### src/rtl/fact_pkg.sv
// rtl/fact_pkg.sv - shared types and constants for the factorial datapath
package fact_pkg;

    localparam int DATA_W = 32;

    typedef enum logic [1:0] {
        IDLE = 2'd0,
        RUN  = 2'd1,
        DONE = 2'd2
    } mul_state_t;

endpackage

### src/rtl/adder.sv
// rtl/adder.sv - combinational unsigned adder, counterpart of the subtractor
module adder #(
    parameter int WIDTH = 64
) (
    input  logic [WIDTH-1:0] a,
    input  logic [WIDTH-1:0] b,
    output logic [WIDTH-1:0] sum
);

    // The shift-and-add product never exceeds WIDTH bits, so no carry out is kept
    assign sum = a + b;

endmodule

### src/rtl/seq_multiplier.sv
// rtl/seq_multiplier.sv - iterative shift-and-add unsigned multiplier, one bit per clock
module seq_multiplier
    import fact_pkg::*;
#(
    parameter int WIDTH = DATA_W
) (
    input  logic             clk,
    input  logic             rst_n,
    input  logic             start,
    input  logic [WIDTH-1:0] a,
    input  logic [WIDTH-1:0] b,
    output logic             busy,
    output logic             done,
    output logic [WIDTH-1:0] product,
    output logic             overflow
);

    localparam int                CNT_W = (WIDTH > 1) ? $clog2(WIDTH) : 1;
    localparam logic [CNT_W-1:0]  LAST  = CNT_W'(WIDTH - 1);

    mul_state_t             state_q, state_d;
    logic [2*WIDTH-1:0]     mcand_q;
    logic [WIDTH-1:0]       mult_q;
    logic [2*WIDTH-1:0]     acc_q;
    logic [CNT_W-1:0]       cnt_q;
    logic [WIDTH-1:0]       product_q;
    logic                   overflow_q;

    logic                   accept;
    logic                   step;
    logic                   finish;
    logic [2*WIDTH-1:0]     sum;
    logic [2*WIDTH-1:0]     acc_d;

    adder #(
        .WIDTH (2*WIDTH)
    ) u_adder (
        .a   (acc_q),
        .b   (mcand_q),
        .sum (sum)
    );

    assign acc_d = mult_q[0] ? sum : acc_q;

    // Next-state logic: accept a request from IDLE or DONE, iterate WIDTH times in RUN
    always_comb begin
        state_d = state_q;
        accept  = 1'b0;
        step    = 1'b0;
        finish  = 1'b0;
        case (state_q)
            IDLE: begin
                if (start) begin
                    state_d = RUN;
                    accept  = 1'b1;
                end
            end
            RUN: begin
                step = 1'b1;
                if (cnt_q == LAST) begin
                    state_d = DONE;
                    finish  = 1'b1;
                end
            end
            DONE: begin
                if (start) begin
                    state_d = RUN;
                    accept  = 1'b1;
                end else begin
                    state_d = IDLE;
                end
            end
            default: state_d = IDLE;
        endcase
    end

    // State register; reset aborts any operation in flight
    always_ff @(posedge clk or negedge rst_n) begin
        if (!rst_n) begin
            state_q <= IDLE;
        end else begin
            state_q <= state_d;
        end
    end

    // Operand shift registers, accumulator, counter and held result registers
    always_ff @(posedge clk or negedge rst_n) begin
        if (!rst_n) begin
            mcand_q    <= '0;
            mult_q     <= '0;
            acc_q      <= '0;
            cnt_q      <= '0;
            product_q  <= '0;
            overflow_q <= 1'b0;
        end else if (accept) begin
            mcand_q <= {{WIDTH{1'b0}}, a};
            mult_q  <= b;
            acc_q   <= '0;
            cnt_q   <= '0;
        end else if (step) begin
            acc_q   <= acc_d;
            mcand_q <= mcand_q << 1;
            mult_q  <= mult_q >> 1;
            // Counter returns to zero on the last iteration instead of wrapping
            cnt_q   <= finish ? '0 : cnt_q + CNT_W'(1);
            if (finish) begin
                product_q  <= acc_d[WIDTH-1:0];
                overflow_q <= |acc_d[2*WIDTH-1:WIDTH];
            end
        end
    end

    assign busy     = (state_q == RUN);
    assign done     = (state_q == DONE);
    assign product  = product_q;
    assign overflow = overflow_q;

endmodule

### config.mk
export PLATFORM = asap7
export DESIGN_NAME = seq_multiplier
export DESIGN_NICKNAME = d
export VERILOG_FILES = /design/src/rtl/fact_pkg.sv /design/src/rtl/adder.sv /design/src/rtl/seq_multiplier.sv
export SDC_FILE = /design/constraint.sdc
export NUM_CORES = 1
export LEC_CHECK = 0
export ABC_AREA = 1
export BUFFER_PORTS_ARGS = -buffer_cell BUFx2_ASAP7_75t_R
export CAP_MARGIN = 20
export CORE_MARGIN = 1.2
export CORE_UTILIZATION = 60
export CORNER = WC
export DETAILED_ROUTE_END_ITERATION = 10
export PLACE_DENSITY = 0.8
export SLEW_MARGIN = 20
export SYNTH_ARGS = -nofsm -noshare
export SYNTH_HDL_FRONTEND = slang
export SYNTH_HIERARCHICAL = 1
export SYNTH_MINIMUM_KEEP_SIZE = 0
export SYNTH_SLANG_ARGS = --single-unit
### constraint.sdc
# times in ps, capacitances in fF
create_clock -name clk -period 1190 [get_ports clk]
set_input_delay 238 -clock clk [delete_from_list [all_inputs] [get_ports clk]]
set_output_delay 238 -clock clk [all_outputs]
set_load 3 [all_outputs]
==> impl_metrics.csv, run 1 <==
group,metric,value,unit
critical_path,worstPathRequired,1297,ps
floorplan,die_area,556.4,um2
yosys,yosysTopAreaCell,"DFFASRHQNx1",
yosys,synth_top_area_share,28.14,%
yosys,async_flop_share,100.0,%
power,cell_internal_pwr,0.7644,mW
layout,syn2layout_area_growth,7.236,%
clocking,root_buffer,"BUFx4",
power,pwr-share-seq,17.6,%
yosys,ys_seq_elements,200,
clocking,clk_latency,143,ps
floorplan,die_h,23.59,um
clocking,ctsHoldBuffers,0,
detailed_routing,drtPass1Iterations,4,
critical_path,worst-path-buf-inv,2,
floorplan,io_pins,102,
yosys,ys_seq_area_share,28.14,%
critical_path,path_delay_family,"simple AND/OR/NAND/NOR gates",
timing,relSlewSlack,24.63,%
layout,fin_nets,2409,
floorplan,num_rows,77,
placed_design,io_buffers,101,
yosys,syn_area,269.4,um2
grt,m4_usage,3.786,%
critical_path,crit_arrival,859,ps
grt,grt-ovfl-total,0,
power,switchingPower,0.8672,mW
timing,clock.fmax,1.331,GHz
yosys,synth_area_leaders,"DFFASRHQNx1 (28%), OAI21x1 (8.5%), NOR2x1 (7.1%), AOI21x1 (6.8%), NAND2x1 (6.1%)",
yosys,avgSynthCellArea,0.1255,um2
timing,maxSlewViolCount,0,
detailed_routing,vias,19560,
critical_path,critPathKind,"flip-flop to flip-flop",
layout,layout-drive-gt1-share,22.85,%
timing,worst_pin_slew,241.2,ps
clocking,clock_sinks,200,
timing,setup_viol,0,
min_path,hold_path.class,"flip-flop to flip-flop",
power,leakagePower,2710,nW
grt,grt_use_total,12.94,%
yosys,synth.most_common_cell,"INVx1",
timing,timing.final.crit_share,63.15,%
layout,seqCellArea,75.82,um2
detailed_routing,wirelength,5963,um
timing,rsz0062_at_grt,"false",
grt,grt_use_m2,31.10,%
yosys,ys.flop_type,"DFFASRHQNx1",
detailed_routing,drtIter0Drc,505,
timing,finalSetupTns,0,ps
critical_path,path_common_cell,"NOR2x1",
floorplan,die_x,23.59,um
layout,fill_cells,2249,
critical_path,endpoint_kind,"flip-flop",
power,max-vdd-ir-drop,2.416,mV
yosys,yosys_warnings,33,
run_status,status,"finished, final reports clean",
power,swShare,53.06,%
run,drv_cap,0,
grt,grt_pass1_vias,17240,
clocking,cts_setup_buffers,0,
yosys,synth_common_cells,"INVx1 (311), NOR2x1 (220), DFFASRHQNx1 (200)",
power,power.total,1.634,mW
floorplan,floorplan.initialDensity,61.37,%
timing,period_needed,751.5,ps
clocking,cts_tree,"built",
floorplan,coreArea,439.0,um2
detailed_routing,ant_nets,0,
clocking,clkTransAtPathRegs,31,ps
critical_path,worst_path_max_delay_cell,"DFFASRHQNx1",
yosys,syn-instance-count,2147,
detailed_routing,via_per_inst,7.797,
critical_path,cp_max_fo,4,
placed_design,gp_congestion,0.6280,
placed_design,hpwlAfterDp,4749,um
detailed_routing,wl_per_cell,2.378,um
timing,fin_skew,10.97,ps
critical_path,cp-start-kind,"flip-flop",
clocking,cts_made_buffers,17,
power,p_per_area,5657,nW/um2
timing,hold_viol,0,
power,p_comb_share,74.5,%
layout,antenna_cells,0,
power,pwr-share-clk,7.8,%
detailed_routing,remaining_drc_errors,0,
layout,multiInputGateArea,167.1,um2
grt,grt_max_degree,91,
clocking,cts_max_level,4,
grt,grt_pass1_wl,9198,um
critical_path,critPathMaxStageDelay,94,ps
critical_path,path_cells,"INVx1 > NAND2x1 > INVx1 > FAx1 > AOI21x1 > AOI21x1 > NOR2x1 > OAI21x1 > NOR2x1 > OAI21x1 > NAND3x1 > NAND2x2 > NOR2x1 > AO21x1 > AND2x2 > NAND3x1 > NOR2x1 > AOI21x1",
clocking,cts_max_path_buffers,2,
grt,grt.busiest_layer,"M2",
layout,utilization,65.81,%
clocking,cts_resized,0,
grt,use_m3,25.77,%
yosys,yosysUniqueCellTypes,36,
-- final timing paths --
path                       cells past startpoint                 endpoint  slack (ps)                  start
max                                           18     overflow$_DFFE_PN0P_         438   acc_q[0]$_DFFE_PN0P_
max reg2reg                                   18     overflow$_DFFE_PN0P_         438   acc_q[0]$_DFFE_PN0P_
min                                            1    acc_q[45]$_DFFE_PN0P_          89  acc_q[45]$_DFFE_PN0P_
min in group asynchronous                      1  mcand_q[56]$_DFFE_PN0P_         109                  rst_n
max in group asynchronous                      2     acc_q[2]$_DFFE_PN0P_         877                  rst_n
min reg2reg                                    1    acc_q[45]$_DFFE_PN0P_          89  acc_q[45]$_DFFE_PN0P_
-- worst reg2reg max path, stage by stage, from the launching register on --
cell	delay (ps)
DFFASRHQNx1	94
INVx1	31
NAND2x1	32
INVx1	23
FAx1	85
AOI21x1	41
AOI21x1	37
NOR2x1	33
OAI21x1	44
NOR2x1	47
OAI21x1	29
NAND3x1	26
NAND2x2	26
NOR2x1	18
AO21x1	45
AND2x2	36
NAND3x1	24
NOR2x1	26
AOI21x1	20
-- per-stage QoR --
stage                     instances  setup WS, ps  cell area, um2  hold WS, ps
after global routing           2508         407.2           288.9        92.87
final                          2508         438.5           288.9        89.44
after CTS                      2504         442.6           287.8        89.29
after global placement         2472         433.6           280.6        86.51
after floorplan                2346         535.1           278.1        83.67
after detailed placement       2472         424.9           280.6        89.58
-- routing by layer --
metal | wire [um] | vias up
M3 | 2950 | 1473
M5 | 133 | 2
M1 | - | 7145
M7 | 0 | -
M4 | 800 | 114
M6 | 1 | 0
M2 | 2076 | 10820
-- cells in the final DEF (no fill, tap or decap), drive strengths merged --
| cell | n |
|---|---|
| NOR3 | 2 |
| OAI21 | 196 |
| BUF | 138 |
| MAJ | 1 |
| INV | 348 |
| AOI22 | 1 |
| AO21 | 103 |
| FA | 1 |
| AO32 | 70 |
| NAND3 | 26 |
| OR4 | 1 |
| AOI21 | 157 |
| AO221 | 60 |
| TIEHI | 200 |
| NOR2 | 273 |
| DFFASRHQN | 200 |
| OA21 | 4 |
| NAND2 | 284 |
| OAI22 | 31 |
| XOR2 | 98 |
| XNOR2 | 40 |
| CKINVDC | 9 |
| AND3 | 48 |
| AOI221 | 1 |
| AND2 | 58 |
| AOI211 | 2 |
| OR3 | 2 |
-- sequential cells by signal, summed over array words and instances, names as in the netlist --
name	cells
acc_q	64
mcand_q	64
overflow	1
mult_q	32
product	32
cnt_q	5
state_q	2
-- power groups by stage --
stage	sequential (mW)	combinational, mW	clock [mW]
final	0.288	1.22	0.128
after global routing	0.292	1.27	0.135
after CTS	0.289	1.21	0.129
after detailed placement	0.292	1.20	0
after global placement	0.290	1.19	0
after floorplan	0.285	1.11	0
-- cells by family after synthesis --
group,share of synthesized area (%)
buffers and inverters,9.823
AND/OR/NAND/NOR,26.60
AO/OA/AOI/OAI,27.04
other,0.01624
flip-flops,28.14
XOR/XNOR,8.254
adder cells (fa/ha/maj),0.1245
-- final cells by class --
| type | instances | area share, % |
|---|---|---|
| repair buffers | 120 | 3.447 |
| inverters | 343 | 5.400 |
| flip-flops and latches | 200 | 26.24 |
| tie cells | 200 | 3.028 |
| multi-input cells | 1459 | 57.83 |
| well taps | 154 | 1.554 |
| clock buffers | 18 | 1.236 |
| clock inverters | 14 | 1.257 |
Note: power is estimated with default switching activity, not from simulation.
==> run 2: changes to the inputs <==
--- a/config.mk
+++ b/config.mk
@@ -5,14 +5,14 @@
 export SDC_FILE = /design/constraint.sdc
 export NUM_CORES = 1
 export LEC_CHECK = 0
-export ABC_AREA = 1
+export ABC_AREA = 0
 export BUFFER_PORTS_ARGS = -buffer_cell BUFx2_ASAP7_75t_R
 export CAP_MARGIN = 20
 export CORE_MARGIN = 1.2
-export CORE_UTILIZATION = 60
+export CORE_UTILIZATION = 56
 export CORNER = WC
 export DETAILED_ROUTE_END_ITERATION = 10
-export PLACE_DENSITY = 0.8
+export PLACE_DENSITY = 0.79
 export SLEW_MARGIN = 20
 export SYNTH_ARGS = -nofsm -noshare
 export SYNTH_HDL_FRONTEND = slang
==> constraint.sdc (replaced) <==
# times in ps, capacitances in fF
create_clock -name clk -period 679 [get_ports clk]
set_input_delay 135.8 -clock clk [delete_from_list [all_inputs] [get_ports clk]]
set_output_delay 135.8 -clock clk [all_outputs]
set_load 3 [all_outputs]
==> run 2 against run 1 <==
  * The run now ends with setup timing unresolved
  * Count of clock-buffer cells in the layout is 2 higher
  * Register-to-register slack worse by 510 ps
  * Via count is 6.0% lower
  * Fmax is 0.17% lower
  * Sequential share of layout area is 3.5 points higher
  * Worst hold slack worse by 63 ps
  * Critical endpoint unchanged
  * Largest cell class unchanged
  * Combinational power is 34% higher
  * Non-clock buffer count is 219 higher
  * Flip-flop and latch count stayed put
  * Die area is 9.9% lower
==> impl_metrics.csv, run 2 <==
group,metric,value,unit
detailed_routing,drtPass1Iterations,4,
yosys,synth_top_area_share,33.86,%
grt,grt_use_total,12.61,%
critical_path,worst_path_max_delay_cell,"DFFASRHQNx1",
critical_path,r2r-start,"mcand_q[0]$_DFFE_PN0P_",
grt,grt_pass1_wl,8335,um
clocking,cts_max_path_buffers,2,
placed_design,dp.cells,2208,
placed_design,gp_congestion,0.6331,
critical_path,worstPathRequired,803,ps
layout,fin_cells,2250,
floorplan,floorplan.initialDensity,57.01,%
timing,setup_slack,-73.81,ps
critical_path,path_cells,"INVx2 > BUFx3 > AO222x2 > AND5x1 > OA211x2 > OA211x2 > OA21x2 > OA211x2 > AO221x1 > XOR2x2 > OR4x1 > OR3x1 > AO22x2 > OA31x2",
grt,grt_max_degree,90,
placed_design,hpwlAfterDp,4045,um
detailed_routing,drtIter0Drc,524,
clocking,clock_sinks,200,
yosys,avgSynthCellArea,0.1308,um2
yosys,yosys_warnings,33,
floorplan,coreArea,392.7,um2
placed_design,io_buffers,101,
layout,layout-drive-gt1-share,42.25,%
layout,fin_nets,2159,
timing,period_needed,752.8,ps
detailed_routing,remaining_drc_errors,0,
grt,grt_pass1_vias,16330,
floorplan,io_pins,102,
critical_path,crit_arrival,877,ps
run,drv_cap,0,
timing,hold_viol,0,
clocking,cts_max_level,4,
layout,top_regs,"acc_q x64, mcand_q x64",
run_status,status,"complete, but fails checks",
critical_path,cp-start-kind,"flip-flop",
layout,finalInstanceArea,255.0,um2
detailed_routing,ant_nets,0,
critical_path,rr_worst_depth,14,
clocking,cts_tree,"built",
layout,antenna_cells,0,
timing,relSlewSlack,28.63,%
critical_path,critPathKind,"flip-flop to flip-flop",
detailed_routing,wl_per_cell,2.376,um
detailed_routing,via_per_inst,8.167,
power,leakagePower,2770,nW
critical_path,cp_max_fo,4,
yosys,syn-instance-count,1712,
clocking,root_buffer,"BUFx4",
detailed_routing,wirelength,5345,um
floorplan,die_x,22.40,um
detailed_routing,vias,18380,
yosys,yosysUniqueCellTypes,48,
placed_design,place_area,247.5,um2
power,power.total,2.339,mW
yosys,ys_seq_elements,200,
critical_path,rrSetupSlack,-74,ps
yosys,synth.most_common_cell,"AND2x2",
yosys,syn_area,223.9,um2
layout,fill_cells,1986,
yosys,synth_area_leaders,"DFFASRHQNx1 (34%), AND2x2 (7.9%), AO32x1 (7.7%), XOR2x2 (7.4%), AO21x1 (6.9%)",
floorplan,die_h,22.40,um
timing,maxSlewViolCount,0,
layout,layout_commonest_cell,"BUFx2",
clocking,clk_latency,135,ps
timing,setup_viol,2,
run_status,violations,"setup timing",
layout,syn2layout_area_growth,13.88,%
floorplan,num_rows,73,
power,max-vdd-ir-drop,3.336,mV
critical_path,endpoint_kind,"flip-flop",
power,p_per_area,9174,nW/um2
timing,timing.final.crit_share,110.9,%
layout,final_cell_mix,"BUFx2 (293), AND2x2 (201), DFFASRHQNx1 (200), TIEHIx1 (200), INVx1 (191)",
critical_path,worst-path-buf-inv,2,
yosys,async_flop_share,100.0,%
yosys,synth_common_cells,"AND2x2 (202), DFFASRHQNx1 (200), INVx1 (195)",
grt,grt-ovfl-total,0,
clocking,clkTransAtPathRegs,31,ps
placed_design,pre_cts_ws,-70.74,ps
timing,clock.fmax,1.328,GHz
yosys,yosysTopAreaCell,"DFFASRHQNx1",
critical_path,critPathMaxStageDelay,90,ps
timing,worst_pin_slew,228.4,ps
layout,utilization,64.92,%
critical_path,path_common_cell,"OA211x2",
critical_path,path_delay_family,"compound AO/OA/AOI/OAI gates",
clocking,cts_made_buffers,17,
timing,rsz0062_at_grt,"true",
timing,fin_skew,10.98,ps
floorplan,die_area,501.5,um2
critical_path,r2r-end,"overflow$_DFFE_PN0P_",
min_path,hold_path.class,"input pin to async pin",
yosys,ys_seq_area_share,33.86,%
yosys,ys.flop_type,"DFFASRHQNx1",
-- run 2: how the worst max path moves through the flow --
stage	end	cells after the start	slack [ps]	from
finish	overflow$_DFFE_PN0P_	14	-74	mcand_q[0]$_DFFE_PN0P_
floorplan	overflow$_DFFE_PN0P_	15	-58	mcand_q[0]$_DFFE_PN0P_
global route	overflow$_DFFE_PN0P_	15	-87	mcand_q[0]$_DFFE_PN0P_
global placement	overflow$_DFFE_PN0P_	15	-62	mcand_q[0]$_DFFE_PN0P_
detailed placement	overflow$_DFFE_PN0P_	14	-71	mcand_q[1]$_DFFE_PN0P_
CTS	overflow$_DFFE_PN0P_	15	-69	mcand_q[0]$_DFFE_PN0P_
-- run 2: metrics by stage --
| step | hold slack (ps) | TNS [ps] |
|---|---|---|
| final | 26.70 | -78.54 |
| after global routing | 18.11 | -127.6 |
| after CTS | 17.98 | -70.04 |
| after detailed placement | 87.56 | -86.86 |
| after global placement | 85.78 | -64.20 |
| after floorplan | 81.10 | -58.26 |
-- run 2: what timing repair did --
action | 4_1_cts | 5_1_grt
endpoints found under the hold margin | 0 | 15
cloned | 0 | 0
hold buffers | 0 | 1
gates resized for setup | 5 | 3
setup buffers | 2 | 3
pin swaps | 14 | 9
setup endpoints to repair | 3 | 7
-- run 2: report_power, final --
| part | total [mW] | switching, mW | internal [mW] | leakage [nW] |
|---|---|---|---|---|
| Sequential | 0.490 | 0.0480 | 0.442 | 446 |
| Combinational | 1.64 | 0.792 | 0.843 | 2220 |
| Clock | 0.212 | 0.110 | 0.101 | 101 |
-- run 2: cells by family after synthesis --
kind of cell	after synthesis	synth area share (%)
xor+xnor	122	8.739
other cells	1	0.01954
buf+inv	377	10.55
compound gates	500	24.96
simple gates	452	18.32
fa+ha+maj	60	3.549
flops	200	33.86
-- run 2: cell type report --
cell class / count / area, um2 / area share, %
timing repair buffer: 339 / 26.91 / 10.56
clock inverter: 12 / 1.925 / 0.7548
sequential: 200 / 75.82 / 29.73
tie: 200 / 8.748 / 3.431
tap: 146 / 4.257 / 1.670
inverter: 199 / 8.938 / 3.505
clock buffer: 20 / 3.820 / 1.498
multi-input combinational: 1134 / 124.6 / 48.85
-- run 2: per-layer routing --
metal	vias to the layer above	track usage, %	wire length (um)
M1	6566	-	-
M2	9932	29.49	1772
M3	1702	25.26	2600
M4	173	3.636	794
M5	2	3.333	176
M6	0	0	1
M7	-	0	0
==> run 3: changes to the inputs <==
--- a/config.mk
+++ b/config.mk
@@ -11,6 +11,7 @@
 export CORE_MARGIN = 1.2
 export CORE_UTILIZATION = 56
 export CORNER = WC
+export CTS_BUF_LIST = BUFx8_ASAP7_75t_R BUFx16f_ASAP7_75t_R
 export DETAILED_ROUTE_END_ITERATION = 10
 export PLACE_DENSITY = 0.79
 export SLEW_MARGIN = 20
==> run 3 against run 2 <==
  * The flow still finishes with violations (setup timing)
  * Worst hold slack got worse by 6.9 ps
  * Sequential power about the same
  * Via count barely moved
  * First-iteration DRC count shrank 1.3%
  * Wire length grew 0.39%
  * Global-route usage is 0.058 points higher
  * Critical path type unchanged
  * Highest routed layer unchanged
==> impl_metrics.csv, run 3 (synthesis results as in run 2) <==
group,metric,value,unit
run_status,status,"complete, but fails checks",
run_status,violations,"setup timing",
clocking,clk_latency,119,ps
timing,hold_viol,0,
layout,layout-drive-gt1-share,42.18,%
detailed_routing,wirelength,5366,um
placed_design,hpwlAfterDp,4045,um
layout,top_regs,"acc_q x64, mcand_q x64",
critical_path,worstPathRequired,785,ps
placed_design,dp.cells,2208,
detailed_routing,wl_m3,2614,um
clocking,clock_sinks,200,
floorplan,die_area,501.5,um2
critical_path,path_common_cell,"OA211x2",
min_path,hold_path.class,"input pin to async pin",
critical_path,path_delay_family,"compound AO/OA/AOI/OAI gates",
critical_path,path_cells,"INVx2 > AND2x4 > FAx1 > INVx1 > MAJx2 > OA211x2 > OA211x2 > OA211x2 > OA211x2 > OA21x2 > OR3x1 > OR4x1 > OR3x1 > AO22x2 > OA31x2",
floorplan,io_pins,102,
layout,syn2layout_area_growth,14.64,%
run,drv_cap,0,
timing,setup_slack,-80.49,ps
grt,grt_pass1_vias,16390,
critical_path,endpoint_kind,"flip-flop",
detailed_routing,wl_per_cell,2.386,um
grt,grt-ovfl-total,0,
detailed_routing,remaining_drc_errors,0,
floorplan,coreArea,392.7,um2
grt,grt_pass1_wl,8373,um
grt,grt_use_total,12.67,%
timing,setup_viol,4,
critical_path,cp-start-kind,"flip-flop",
clocking,cts_tree,"built",
clocking,root_buffer,"BUFx8",
grt,grt_max_degree,90,
clocking,cts_made_buffers,17,
critical_path,cp_max_fo,4,
layout,final_cell_mix,"BUFx2 (290), AND2x2 (201), DFFASRHQNx1 (200), TIEHIx1 (200), INVx1 (192)",
detailed_routing,drtPass1Iterations,4,
layout,fin_nets,2158,
power,max-vdd-ir-drop,3.537,mV
placed_design,gp_congestion,0.6331,
power,leakagePower,2813,nW
timing,timing.final.crit_share,111.9,%
clocking,ctsHoldBuffers,0,
detailed_routing,ant_nets,0,
floorplan,die_h,22.40,um
timing,clock.fmax,1.317,GHz
placed_design,io_buffers,101,
timing,worst_pin_slew,234.0,ps
clocking,clkTransAtPathRegs,26,ps
critical_path,crit_arrival,865,ps
timing,relSlewSlack,26.87,%
layout,layout_commonest_cell,"BUFx2",
critical_path,critPathMaxStageDelay,88,ps
layout,fill_cells,1957,
detailed_routing,drtIter0Drc,517,
detailed_routing,via_per_inst,8.162,
detailed_routing,vias,18360,
clocking,cts_max_path_buffers,2,
layout,antenna_cells,0,
power,power.total,2.397,mW
timing,fin_skew,11.27,ps
layout,fin_cells,2249,
timing,rsz0062_at_grt,"true",
floorplan,die_x,22.40,um
timing,period_needed,759.5,ps
timing,maxSlewViolCount,0,
critical_path,worst_path_max_delay_cell,"DFFASRHQNx1",
floorplan,num_rows,73,
critical_path,critPathKind,"flip-flop to flip-flop",
clocking,cts_max_level,4,
detailed_routing,wl_m2,1787,um
power,p_per_area,9340,nW/um2
detailed_routing,routed-wl-m4,790,um
floorplan,floorplan.initialDensity,57.01,%
critical_path,worst-path-buf-inv,2,
placed_design,pre_cts_ws,-70.74,ps
## run 3: layout make-up
class                      count  area [um2]  area share, %
timing repair buffer         338       26.86          10.46
multi-input combinational   1134       124.6          48.53
clock inverter                14       2.027         0.7895
clock buffer                  18       5.482          2.136
tap                          146       4.257          1.659
tie                          200       8.748          3.408
inverter                     199       8.938          3.482
sequential                   200       75.82          29.54
## run 3: repair_timing
item                                    in CTS  in global routing
resized for setup                            5                  4
pin swaps                                   16                 10
endpoints found under the setup margin       3                  7
setup buffers                                2                  3
## run 3: through the flow
step	hold WS [ps]	util [%]	instance area [um2]	TNS, ps
6_report	19.78	65.36	256.7	-96.73
4_1_cts	36.69	64.97	255.2	-85.66
3_3_place_gp	85.78	63.01	247.5	-64.20
5_1_grt	15.14	65.36	256.7	-145.8
3_5_place_dp	87.56	63.01	247.5	-86.86
2_1_floorplan	81.10	-	232.7	-58.26
## run 3: layer usage
| metal | global-route usage, % | share of wire, % | vias to the layer above |
|---|---|---|---|
| M7 | 0 | 0 | - |
| M6 | 0 | 0.019 | 0 |
| M5 | 3.167 | 3.2 | 4 |
| M4 | 3.606 | 15 | 177 |
| M3 | 25.61 | 49 | 1672 |
| M2 | 29.55 | 33 | 9940 |
| M1 | - | - | 6564 |
## run 3: worst paths after layout
| check | startpoint | endpoint | slack [ps] | cells past startpoint |
|---|---|---|---|---|
| max | mcand_q[0]$_DFFE_PN0P_ | overflow$_DFFE_PN0P_ | -80 | 15 |
| min reg2reg | mult_q[31]$_DFFE_PN0P_ | mult_q[30]$_DFFE_PN0P_ | 87 | 1 |
| max reg2reg | mcand_q[0]$_DFFE_PN0P_ | overflow$_DFFE_PN0P_ | -80 | 15 |
| min | rst_n | product[18]$_DFFE_PN0P_ | 20 | 1 |
| max in group asynchronous | rst_n | mult_q[22]$_DFFE_PN0P_ | 418 | 3 |
| min in group clk | b[19] | mult_q[19]$_DFFE_PN0P_ | 46 | 3 |
## run 3: power by group
group,internal (mW),total [mW],switching (mW)
Combinational,0.843,1.64,0.794
Sequential,0.443,0.491,0.0480
Clock,0.146,0.267,0.121
## run 3: worst reg2reg max path, stage by stage, from the launching register on
cell and delay, ps:
DFFASRHQNx1 88, INVx2 18, AND2x4 31, FAx1 44, INVx1 24, MAJx2 43
OA211x2 60, OA211x2 55, OA211x2 58, OA211x2 59, OA21x2 40, OR3x1 47
OR4x1 54, OR3x1 46, AO22x2 43, OA31x2 36
